[src/rtl/priority_encoder_4to2.sv]
// ---------------------------------------------------------------------------
// priority_encoder_4to2
//
// Registered priority encoder. Reports the index of the highest-numbered set
// bit of the request vector, a valid flag and a one-hot decode of the winner.
// All outputs are registered and change only on the rising edge of clk.
//
// Parameters
//   WIDTH  : number of request inputs (2..64), default 4
//   IDX_W  : index width, derived as $clog2(WIDTH)
//
// Ports
//   clk    : in  : sole clock, rising-edge
//   rst_n  : in  : synchronous active-low reset, overrides en
//   en     : in  : 1 = capture new encode result, 0 = hold outputs
//   in     : in  : request vector, bit WIDTH-1 has highest priority
//   out    : out : registered index of highest set bit (0 when none set)
//   valid  : out : registered flag, 1 when any request bit was set
//   onehot : out : registered one-hot of the winning bit, 0 when not valid
// ---------------------------------------------------------------------------
module priority_encoder_4to2 #(
    parameter int WIDTH = 4
) (
    input  logic                       clk,
    input  logic                       rst_n,
    input  logic                       en,
    input  logic [WIDTH-1:0]           in,
    output logic [$clog2(WIDTH)-1:0]   out,
    output logic                       valid,
    output logic [WIDTH-1:0]           onehot
);

    localparam int IDX_W = $clog2(WIDTH);

    logic [IDX_W-1:0] w_idx;
    logic             w_any;
    logic [WIDTH-1:0] w_oh;

    logic [IDX_W-1:0] r_out;
    logic             r_valid;
    logic [WIDTH-1:0] r_onehot;

    // Ascending scan: later (higher) set bits overwrite earlier ones, so the
    // highest set bit wins. All-zero input leaves idx at 0.
    always_comb begin
        w_idx = '0;
        for (int i = 0; i < WIDTH; i++) begin
            if (in[i]) begin
                w_idx = IDX_W'(i);
            end
        end
        w_any = |in;
        w_oh  = w_any ? (WIDTH'(1) << w_idx) : '0;
    end

    always_ff @(posedge clk) begin
        if (!rst_n) begin
            r_out    <= '0;
            r_valid  <= 1'b0;
            r_onehot <= '0;
        end else if (en) begin
            r_out    <= w_idx;
            r_valid  <= w_any;
            r_onehot <= w_oh;
        end
    end

    assign out    = r_out;
    assign valid  = r_valid;
    assign onehot = r_onehot;

endmodule

[config.mk]
export PLATFORM = asap7
export DESIGN_NAME = priority_encoder_4to2
export DESIGN_NICKNAME = d
export VERILOG_FILES = /design/src/rtl/priority_encoder_4to2.sv
export SDC_FILE = /design/constraint.sdc
export NUM_CORES = 1
export LEC_CHECK = 0
export ABC_AREA = 1
export BUFFER_PORTS_ARGS = -buffer_cell BUFx3_ASAP7_75t_R
export CORE_AREA = 1 1 5.1 5.3
export CORNER = TC
export CTS_CLUSTER_DIAMETER = 50
export DETAILED_ROUTE_END_ITERATION = 12
export DIE_AREA = 0 0 6.1 6.3
export GPL_TIMING_DRIVEN = 0
export PLACE_DENSITY_LB_ADDON = 0.2
export RECOVER_POWER = 50
export SLEW_MARGIN = 5
export SYNTH_ARGS = -nofsm -noshare
export SYNTH_HDL_FRONTEND = slang
export SYNTH_SLANG_ARGS = --single-unit
export TNS_END_PERCENT = 20
[constraint.sdc]
# times in ps, capacitances in fF
create_clock -name clk -period 100 [get_ports clk]
set_clock_uncertainty 5 [all_clocks]
set_input_delay 5 -clock clk [delete_from_list [all_inputs] [get_ports clk]]
set_output_delay 5 -clock clk [all_outputs]
set_load 1 [all_outputs]
After elaboration in Yosys (flattened, before gate mapping) --
Index checks and enable logic that the tools add are counted. Widths: inputs -> output; s select.
Word-level totals: flip-flop bits (word level) 7, bits of input ports 7, output and inout bits 7
Operators by class: shift operators 1, multiplexer cells 4, reductions and logical operators 1
Operators by type and width (count):
- $mux 2 | 2
- $mux 4 | 1
- $reduce_or 4->1 | 1
- $shl 1x2->4 const A | 1
- $mux 1 | 1

Longest topological paths before layout --
Gate-level depths: netlist of run 1.
depth after elaboration 5, gate-level depth with buffers 4, depth with buffers taken out 4

Worst setup path before layout of run 1 --
OpenSTA, ideal clock, no wires.
kind flip-flop to flip-flop, from register, netlist name onehot[2], to register r_onehot[2], in the netlist onehot[2], arrival 86.0 ps, data required time 74.7 ps, path slack -11.3 ps, stages on the path, launching flop included 4, path buffers 0, clock period less this slack 111.3 ps, path through DFFHQNx1 -> INVx2 -> AOI22x1 -> NOR2x2
RTL lines:
- end signal, assigned | RTL line 64 | r_onehot <= w_oh;
- end, declared | RTL line 41 | logic [WIDTH-1:0] r_onehot;

Worst setup path in the final report of run 1 --
from register r_out[0], in the netlist out[0], to output out[0]
RTL lines:
- start, declared | RTL line 39 | logic [IDX_W-1:0] r_out;
- start signal, assigned | RTL line 62 | r_out <= w_idx;
- end, declared | RTL line 28 | output logic [$clog2(WIDTH)-1:0] out,
No word-level cell between the ends.

==> run_results.csv, run 1 <==
group,metric,value,unit
power_and_ir_drop,finalPower,0.202,mW
synthesis,avgSynthCellArea,0.124,um^2
routing,drtIter0Drc,0,
timing,max_slew.worst_pin.slew,37.8,ps
synthesis,synth_area,4.96,um^2
routing,detail-route-antenna-nets,0,
clocking,clk_pin_slew,15,ps
grt,grt_pass1_wl,144,um
setup_path,end_kind,"primary output",
worst_hold_path,worstHoldStart,"in[1]",
routing,num_vias,393,
run_status,violations,"negative setup slack",
placement,pre_cts_slack,-13.8,ps
floorplan,coreArea,16.4,um^2
setup_path,crit_start,"out[0]",
timing,fmax,7710,MHz
final_layout,drive_above_1_share,0.500,
setup_path,rr_startpoint,"onehot[2]",
setup_path,slowest_delay,53,ps
routing,vias_per_cell,4.01,
timing,fin_tns_setup,-290,ps
grt,grt-ovfl-total,0,
floorplan,fp-row-count,15,
timing,post-route-min-period,130,ps
clocking,cts_resized,0,
run_status,status,"finished, violations left",
synthesis,synth_nets,47,
final_layout,antennaDiodeCount,0,
clocking,clock_latency,36,ps
setup_path,start_kind,"flip-flop",
final_layout,fillCellCount,88,
setup_path,crit_type,"flip-flop to primary output",
timing,setup_viol,14,
grt,track_usage,0.0314,
clocking,cts_buffers,3,
setup_path,cp.arrival,120,ps
run,max-cap-violations,0,
clocking,cts_buffer_depth,2,
routing,wl_per_cell,0.878,um
final_layout,final_cells,98,
grt,grt_pass1_vias,393,
clocking,root_buffer,"BUFx2",
routing,wirelength,86,um
routing,drt_pre_antenna_iters,1,
clocking,cts_tree,"done",
synthesis,yosysUniqueCellTypes,13,
floorplan,initial_core_util,0.302,
placement,dpl_cell_area,6.97,um^2
synthesis,postSynthCellCount,40,
floorplan,io_pins,14,
setup_path,crit_chain,"INVx1 > BUFx3",
placement,post-place-cells,83,
final_layout,nets,76,
routing,drc_errors,0,
power_and_ir_drop,peakVddDrop,0.00592,V
timing,period_share,1.30,
timing,slew_viol_final,0,
placement,dpl.hpwl,65.8,um
timing,setup_slack,-29.7,ps
setup_path,crit_fanout,2,
power_and_ir_drop,power.density,24900,nW/um^2
timing,rsz0062_at_grt,"true",
synthesis,yosysSeqAreaShare,0.412,
timing,relSlewSlack,0.882,
synthesis,ys_ff_latch,7,
placement,gp_congestion,0.480,
synthesis,yosys_warnings,1,
timing,hold_viol_final,0,
final_layout,final_area,8.12,um^2
clocking,clkSinkCount,7,
floorplan,die_w,6.10,um
setup_path,critPathSlowestCell,"DFFHQNx1",
floorplan,die_area,38.4,um^2
worst_hold_path,hold_path_class,"input port to flip-flop",
clocking,htree_levels,1,
grt,grt_max_degree,9,
placement,io_buffers,13,
floorplan,die_y,6.30,um
final_layout,area_growth,63.8,%
power_and_ir_drop,p_leak,6.86,nW
setup_path,cp.required,90,ps
[critical path, delay by kind of cell (launching register included)]
| kind | cells | cell delay (ps) |
|---|---|---|
| buffers and inverters | 2 | 30 |
| flip-flops | 1 | 53 |
[layout make-up]
type | instances | area (um^2) | area share
Clock buffer | 4 | 0.292 | 0.0359
Inverter | 12 | 0.627 | 0.0772
Multi-Input combinational cell | 21 | 2.29 | 0.282
Sequential cell | 7 | 2.04 | 0.251
Tap cell | 30 | 0.875 | 0.108
Timing Repair Buffer | 24 | 2.00 | 0.246
[sequential cells by signal, indices dropped and copies added (netlist names)]
name,cells
valid,1
out,2
onehot,4
[cell usage after synthesis]
cell type  count  area [um^2]
INVx2          2        0.117
NOR2x1         5        0.437
AO21x1         3        0.262
NOR2x2         2        0.292
AOI211x1       1        0.175
NAND3x1        1        0.160
AND2x2         1       0.0875
INVx6          1        0.117
DFFHQNx1       7         2.04
NAND2x1        3        0.262
INVx1          9        0.394
AOI21x1        4        0.467
AOI22x1        1        0.146
[layer usage]
metal  vias up  wire, um  track usage
M7           -         0            0
M6           0         0            0
M5           0         6       0.0207
M4           9        11       0.0344
M3          20        41       0.0504
M2         189        27       0.0532
M1         175         -            -
[final timing paths]
kind          endpoint  slack [ps]  cells after the start
max             out[0]         -30                      2
min              valid           3                      4
max reg2reg  onehot[2]         -24                      4
min reg2reg  onehot[1]          61                      3
[cells by family (layout without fill, tap and decap cells)]
| group | count (synthesis) | in the layout | synth area share |
|---|---|---|---|
| buf+inv | 12 | 40 | 0.126 |
| simple gates | 12 | 12 | 0.250 |
| compound gates | 9 | 9 | 0.212 |
| flops | 7 | 7 | 0.412 |
[cells in the final DEF, fill, tap and decap left out]
| master | count |
|---|---|
| BUFx3 | 17 |
| BUFx2 | 11 |
| INVx1 | 9 |
| DFFHQNx1 | 7 |
| NOR2x1 | 5 |
| AOI21x1 | 4 |
| AO21x1 | 3 |
| NAND2x1 | 3 |
| INVx2 | 2 |
| NOR2x2 | 2 |
| INVx6 | 1 |
| AOI22x1 | 1 |
| AND2x2 | 1 |
| AOI211x1 | 1 |
| NAND3x1 | 1 |
[report_power, final]
part           switching (mW)  total, mW  leakage, nW  internal [mW]
Sequential            0.00215     0.0900         1.58         0.0878
Combinational          0.0210     0.0435         5.02         0.0225
Clock                  0.0287     0.0689        0.273         0.0402
[timing repair]
action | in CTS | in global routing
hold buffers | 7 | 0
endpoints found under the hold margin | 6 | 0
endpoints found under the setup margin | 13 | 14
setup buffers | 2 | 2
[per-stage QoR]
stage / util / hold WS (ps)
CTS: 0.484 / 2.09
finish: 0.495 / 2.89
global placement: 0.425 / 24.4
detailed placement: 0.425 / 24.8
floorplan: - / 6.15
global route: 0.495 / 1.68
(Power assumes the default switching activity.)
==> inputs of run 2 (changes only) <==
Settings changed: SKIP_CTS_REPAIR_TIMING set to 1.
Clock period 100 ps to 110 ps, I/O delays scaled along.
==> run 2 against run 1 <==
Effect of this change:
- the run still ends with negative setup slack unresolved
- register-to-register slack gained 12 ps
- sequential share of layout area grew 0.27 points
- via count shrank 4.3%
- setup slack gained 9.2 ps
- final cell count shrank 1.0%
- total power shrank 9.3%
- largest cell class unchanged
- largest power group unchanged
==> run_results.csv, run 2 (synthesized netlist as in run 1, its figures left out) <==
group,metric,value,unit
run_status,status,"finished, violations left",
run_status,violations,"negative setup slack",
placement,post-place-cells,83,
setup_path,end_kind,"primary output",
grt,grt_max_degree,9,
setup_path,crit_start,"out[1]",
timing,period_share,1.19,
floorplan,die_y,6.30,um
grt,busiest_layer,"M2",
routing,drtIter0Drc,0,
clocking,clock_latency,36,ps
timing,hold_viol_final,0,
worst_hold_path,hold_path_class,"input port to flip-flop",
power_and_ir_drop,p_clk_frac,0.344,
floorplan,die_area,38.4,um^2
clocking,clkSinkCount,7,
final_layout,final_cell_mix,"16 x BUFx3, 11 x BUFx2, 9 x INVx1",
routing,drc_errors,0,
final_layout,nets,75,
power_and_ir_drop,power.density,22800,nW/um^2
floorplan,initial_core_util,0.302,
setup_path,crit_type,"flip-flop to primary output",
timing,setup_viol,9,
final_layout,area_growth,62.1,%
placement,dpl.hpwl,65.8,um
routing,num_vias,376,
setup_path,cp.required,100,ps
routing,wl_per_cell,0.825,um
setup_path,crit_buf_inv,2,
placement,io_buffers,13,
grt,use_m3,0.0480,
grt,m2_usage,0.0522,
setup_path,rrSetupSlack,-12,ps
floorplan,io_pins,14,
setup_path,rr_startpoint,"onehot[2]",
final_layout,largest_reg_flops,4,
floorplan,coreArea,16.4,um^2
setup_path,worst_r2r_path_depth,4,
run,max-cap-violations,0,
routing,wirelength,80,um
setup_path,crit_fanout,2,
clocking,cts_buffers,3,
final_layout,final_common_cell,"BUFx3",
placement,dpl_cell_area,6.97,um^2
routing,wl_m2,27,um
final_layout,drive_above_1_share,0.493,
timing,relSlewSlack,0.882,
power_and_ir_drop,p_int,0.136,mW
final_layout,final_area,8.03,um^2
timing,slew_viol_final,0,
grt,m4_usage,0.0356,
clocking,root_buffer,"BUFx2",
setup_path,crit_chain,"INVx1 > BUFx3",
power_and_ir_drop,swShare,0.258,
floorplan,fp-row-count,15,
setup_path,cp_num_cells,2,
routing,detail-route-antenna-nets,0,
clocking,cts_buffer_depth,2,
power_and_ir_drop,switchingPower,0.0473,mW
floorplan,die_w,6.10,um
clocking,cts_tree,"done",
setup_path,slowest_delay,53,ps
timing,max_slew.worst_pin.slew,37.7,ps
setup_path,crit_family,"flip-flops",
timing,post-route-min-period,130,ps
setup_path,start_kind,"flip-flop",
routing,drt_pre_antenna_iters,1,
setup_path,crit_end,"out[1]",
power_and_ir_drop,pwr-share-seq,0.446,
power_and_ir_drop,p_leak,6.67,nW
setup_path,critPathSlowestCell,"DFFHQNx1",
grt,track_usage,0.0306,
power_and_ir_drop,power_frac_comb,0.210,
routing,vias_per_cell,3.88,
routing,wl_m3,33,um
timing,setup_slack,-20.4,ps
setup_path,rr_endpoint,"onehot[2]",
grt,grt-ovfl-total,0,
final_layout,antennaDiodeCount,0,
grt,grt_pass1_wl,141,um
power_and_ir_drop,peakVddDrop,0.00511,V
final_layout,final_util,0.490,
placement,gp_congestion,0.480,
routing,route.m4.wl,11,um
final_layout,final_cells,97,
timing,fmax,7670,MHz
setup_path,cp.arrival,120,ps
timing,rsz0062_at_grt,"true",
clocking,clk_pin_slew,15,ps
grt,grt_pass1_vias,370,
clocking,htree_levels,1,
run 2: changes by cell type in the layout (fill, tap and decap cells not counted):
cell / previous run / this run
BUFx3: 17 / 16
run 2: routing by layer:
layer  up-vias  share of wire
M7           -              0
M6           0              0
M5           0          0.088
M4           9           0.14
M3          20           0.41
M2         174           0.34
M1         173              -
run 2: power groups by stage:
stage / registers, mW / clock network [mW] / logic (mW)
floorplan: 0.0838 / 0 / 0.0177
global placement: 0.0840 / 0 / 0.0328
detailed placement: 0.0841 / 0 / 0.0328
CTS: 0.0819 / 0.0644 / 0.0329
global route: 0.0818 / 0.0693 / 0.0406
finish: 0.0818 / 0.0631 / 0.0386
run 2: worst min-delay path: stages:
cell,delay [ps]
BUFx2,15
BUFx3,18
AOI22x1,11
NOR2x2,8
run 2: worst min-delay path by stage:
stage / endpoint / start / depth (start not counted) / slack (ps)
2_1_floorplan: onehot[2] / in[2] / 2 / 7
3_3_place_gp: valid / in[0] / 3 / 25
3_5_place_dp: valid / in[0] / 3 / 25
4_1_cts: valid / in[0] / 3 / -15
5_1_grt: onehot[2] / in[2] / 4 / 2
6_report: onehot[2] / in[2] / 4 / 4
run 2: layout make-up:
class                           count  area, um^2
Clock buffer                        4       0.292
Multi-Input combinational cell     21        2.29
Sequential cell                     7        2.04
Fill cell                          92        8.37
Inverter                           12       0.627
Tap cell                           30       0.875
Timing Repair Buffer               23        1.91
run 2: per-stage QoR:
| stage | setup slack [ps] | power [mW] | setup TNS [ps] | hold slack, ps |
|---|---|---|---|---|
| 6_report | -20.4 | 0.184 | -157 | 3.76 |
| 5_1_grt | -26.7 | 0.192 | -215 | 2.05 |
| 4_1_cts | -24.2 | 0.179 | -154 | -15.5 |
| 3_5_place_dp | -3.81 | 0.117 | -9.15 | 25.3 |
| 3_3_place_gp | -2.60 | 0.117 | -7.06 | 24.9 |
| 2_1_floorplan | -1.33 | 0.102 | -1.96 | 6.65 |
==> inputs of run 3 (changes only) <==
Settings changed: ABC_AREA 1 to 0.
==> run 3 against run 2 <==
Effect of this change:
- the flow still finishes with violations (negative setup slack)
- maximum frequency shrank 0.52%
- sequential power shrank 1%
- sequential cell count is the same
- combinational power shrank 10%
- global-route usage is essentially flat
- via count grew 0.27%
- count of clock-buffer cells in the layout is the same
- synthesized cell count shrank 7.5%
- total power shrank 1.8%
- routed wire length grew 2.5%
- register-to-register slack is essentially flat
- utilization shrank 3.3 points
- critical path type unchanged
- highest routed layer unchanged
==> run_results.csv, run 3 <==
group,metric,value,unit
timing,fin_hold_ws,0.439,ps
timing,setup_viol,12,
routing,num_vias,377,
floorplan,initial_core_util,0.273,
setup_path,start_kind,"flip-flop",
synthesis,yosys_warnings,1,
timing,post-route-min-period,131,ps
final_layout,seq_area,2.04,um^2
final_layout,largest_reg_flops,4,
synthesis,synth_compound_area_frac,0.218,
routing,drc_errors,0,
placement,gp_congestion,0.472,
power_and_ir_drop,p_leak,6.70,nW
final_layout,area_growth,67.4,%
routing,wl_per_cell,0.882,um
floorplan,coreArea,16.4,um^2
synthesis,synth_nets,44,
run,max-cap-violations,0,
setup_path,critPathSlowestCell,"DFFHQNx1",
setup_path,slowest_delay,54,ps
clocking,cts_buffers,3,
timing,fmax,7630,MHz
floorplan,io_pins,14,
synthesis,ys_top_cells_by_area,"DFFHQNx1 46%, OA21x2 11%, NOR2x1 9.8%",
power_and_ir_drop,finalPower,0.180,mW
placement,dpl.hpwl,64.2,um
synthesis,yosys.area_share.simple,0.205,
timing,relSlewSlack,0.906,
setup_path,cp.arrival,121,ps
final_layout,fillCellCount,91,
final_layout,multi_input_area,1.90,um^2
timing,setup_slack,-21.1,ps
synthesis,avgSynthCellArea,0.121,um^2
timing,max_slew.worst_pin.slew,30.1,ps
clocking,root_buffer,"BUFx2",
synthesis,yosysSeqAreaShare,0.456,
clocking,clkSinkCount,7,
placement,io_buffers,13,
synthesis,synth_area,4.48,um^2
synthesis,synthXorXnorAreaFrac,0,
synthesis,ys_ff_latch,7,
synthesis,synth_top_area_cell,"DFFHQNx1",
run_status,status,"finished, violations left",
synthesis,synthAdderAreaFrac,0,
timing,rsz0062_at_grt,"true",
setup_path,cp.required,100,ps
routing,detail-route-antenna-nets,0,
synthesis,ys_top_cells_by_count,"9 x INVx1, 7 x DFFHQNx1, 5 x NOR2x1, 5 x OA21x2, 3 x OA211x2",
timing,hold_viol_final,0,
floorplan,die_area,38.4,um^2
final_layout,drive_above_1_share,0.571,
synthesis,synth.top_cell.area_share,0.456,
setup_path,end_kind,"primary output",
clocking,htree_levels,1,
setup_path,crit_chain,"INVx1 > BUFx3",
synthesis,async_flop_share,0,
synthesis,yosysUniqueCellTypes,12,
timing,fin_tns_setup,-185,ps
setup_path,crit_type,"flip-flop to primary output",
floorplan,die_y,6.30,um
clocking,clock_latency,37,ps
clocking,clk_pin_slew,16,ps
routing,wl_m2,32,um
grt,grt_pass1_vias,357,
final_layout,antennaDiodeCount,0,
final_layout,final_cells,93,
timing,slew_viol_final,0,
routing,vias_per_cell,4.05,
run_status,violations,"negative setup slack",
synthesis,postSynthCellCount,37,
clocking,cts_tree,"done",
floorplan,fp-row-count,15,
power_and_ir_drop,power.density,24100,nW/um^2
grt,grt-ovfl-total,0,
final_layout,nets,71,
synthesis,synth_ff_type,"DFFHQNx1",
placement,post-place-cells,80,
grt,grt_max_degree,11,
routing,wirelength,82,um
power_and_ir_drop,peakVddDrop,0.00475,V
routing,drtIter0Drc,0,
clocking,cts_buffer_depth,2,
synthesis,synth_comb_area_leader,"compound AO/OA/AOI/OAI gates",
grt,grt_pass1_wl,135,um
setup_path,rrSetupSlack,-13,ps
floorplan,die_w,6.10,um
timing,period_share,1.19,
synthesis,yosysMostFrequentCell,"INVx1",
grt,track_usage,0.0302,
worst_hold_path,hold_path_class,"input port to flip-flop",
setup_path,crit_fanout,2,
final_layout,final_common_cell,"BUFx3",
routing,route.m4.wl,11,um
final_layout,final_cell_mix,"18 x BUFx3, 9 x INVx1, 9 x BUFx2",
routing,wl_m3,34,um
routing,drt_pre_antenna_iters,1,
[run 3: cell types whose count changed after synthesis, sizes merged, moves of 2 or more]
cell	previous run	this run
NAND2	3	1
OA211	0	3
AND3	0	2
AO21	3	0
OA21	0	5
AOI21	4	0
NOR2	7	5
INV	12	10
[run 3: routing by layer]
| metal | vias up | track usage | part of all wire |
|---|---|---|---|
| M1 | 170 | - | - |
| M2 | 174 | 0.0605 | 0.39 |
| M3 | 23 | 0.0374 | 0.41 |
| M4 | 10 | 0.0321 | 0.13 |
| M5 | 0 | 0.0261 | 0.049 |
| M6 | 0 | 0 | 0 |
| M7 | - | 0 | 0 |
[run 3: worst paths after layout]
check / start / to / cells after the start
worst min-delay path: in[2] / out[0] / 3
worst max-delay path: onehot[2] / onehot[2] / 2
worst max register to register: onehot[2] / onehot[2] / 3
worst min register to register: out[1] / out[1] / 2
[run 3: cells by family after synthesis]
| kind of cell | count (synthesis) |
|---|---|
| compound gates | 9 |
| buf+inv | 11 |
| flops | 7 |
| simple gates | 10 |
[run 3: power breakdown]
| part | switching, mW | leakage [nW] | internal (mW) | total [mW] |
|---|---|---|---|---|
| Combinational | 0.0145 | 4.85 | 0.0202 | 0.0347 |
| Sequential | 0.00121 | 1.58 | 0.0798 | 0.0810 |
| Clock | 0.0281 | 0.273 | 0.0366 | 0.0647 |
[run 3: critical path: cells and delay by family (launching register included)]
kind     cells  cell delay, ps
flops        1              54
buf+inv      2              30
[run 3: cell type report]
type                    count  area share
well taps                  30       0.117
flip-flops and latches      7       0.272
multi-input cells          19       0.253
inverters                  10      0.0603
clock buffers               4      0.0389
plain buffers               1      0.0117
repair buffers             22       0.247
[run 3: metrics by stage]
step,setup WS (ps),util,area (um^2)
2_1_floorplan,-13.2,-,4.48
5_1_grt,-27.1,0.457,7.49
6_report,-21.1,0.457,7.49
3_5_place_dp,-13.6,0.396,6.49
4_1_cts,-26.1,0.413,6.78
3_3_place_gp,-13.8,0.396,6.49
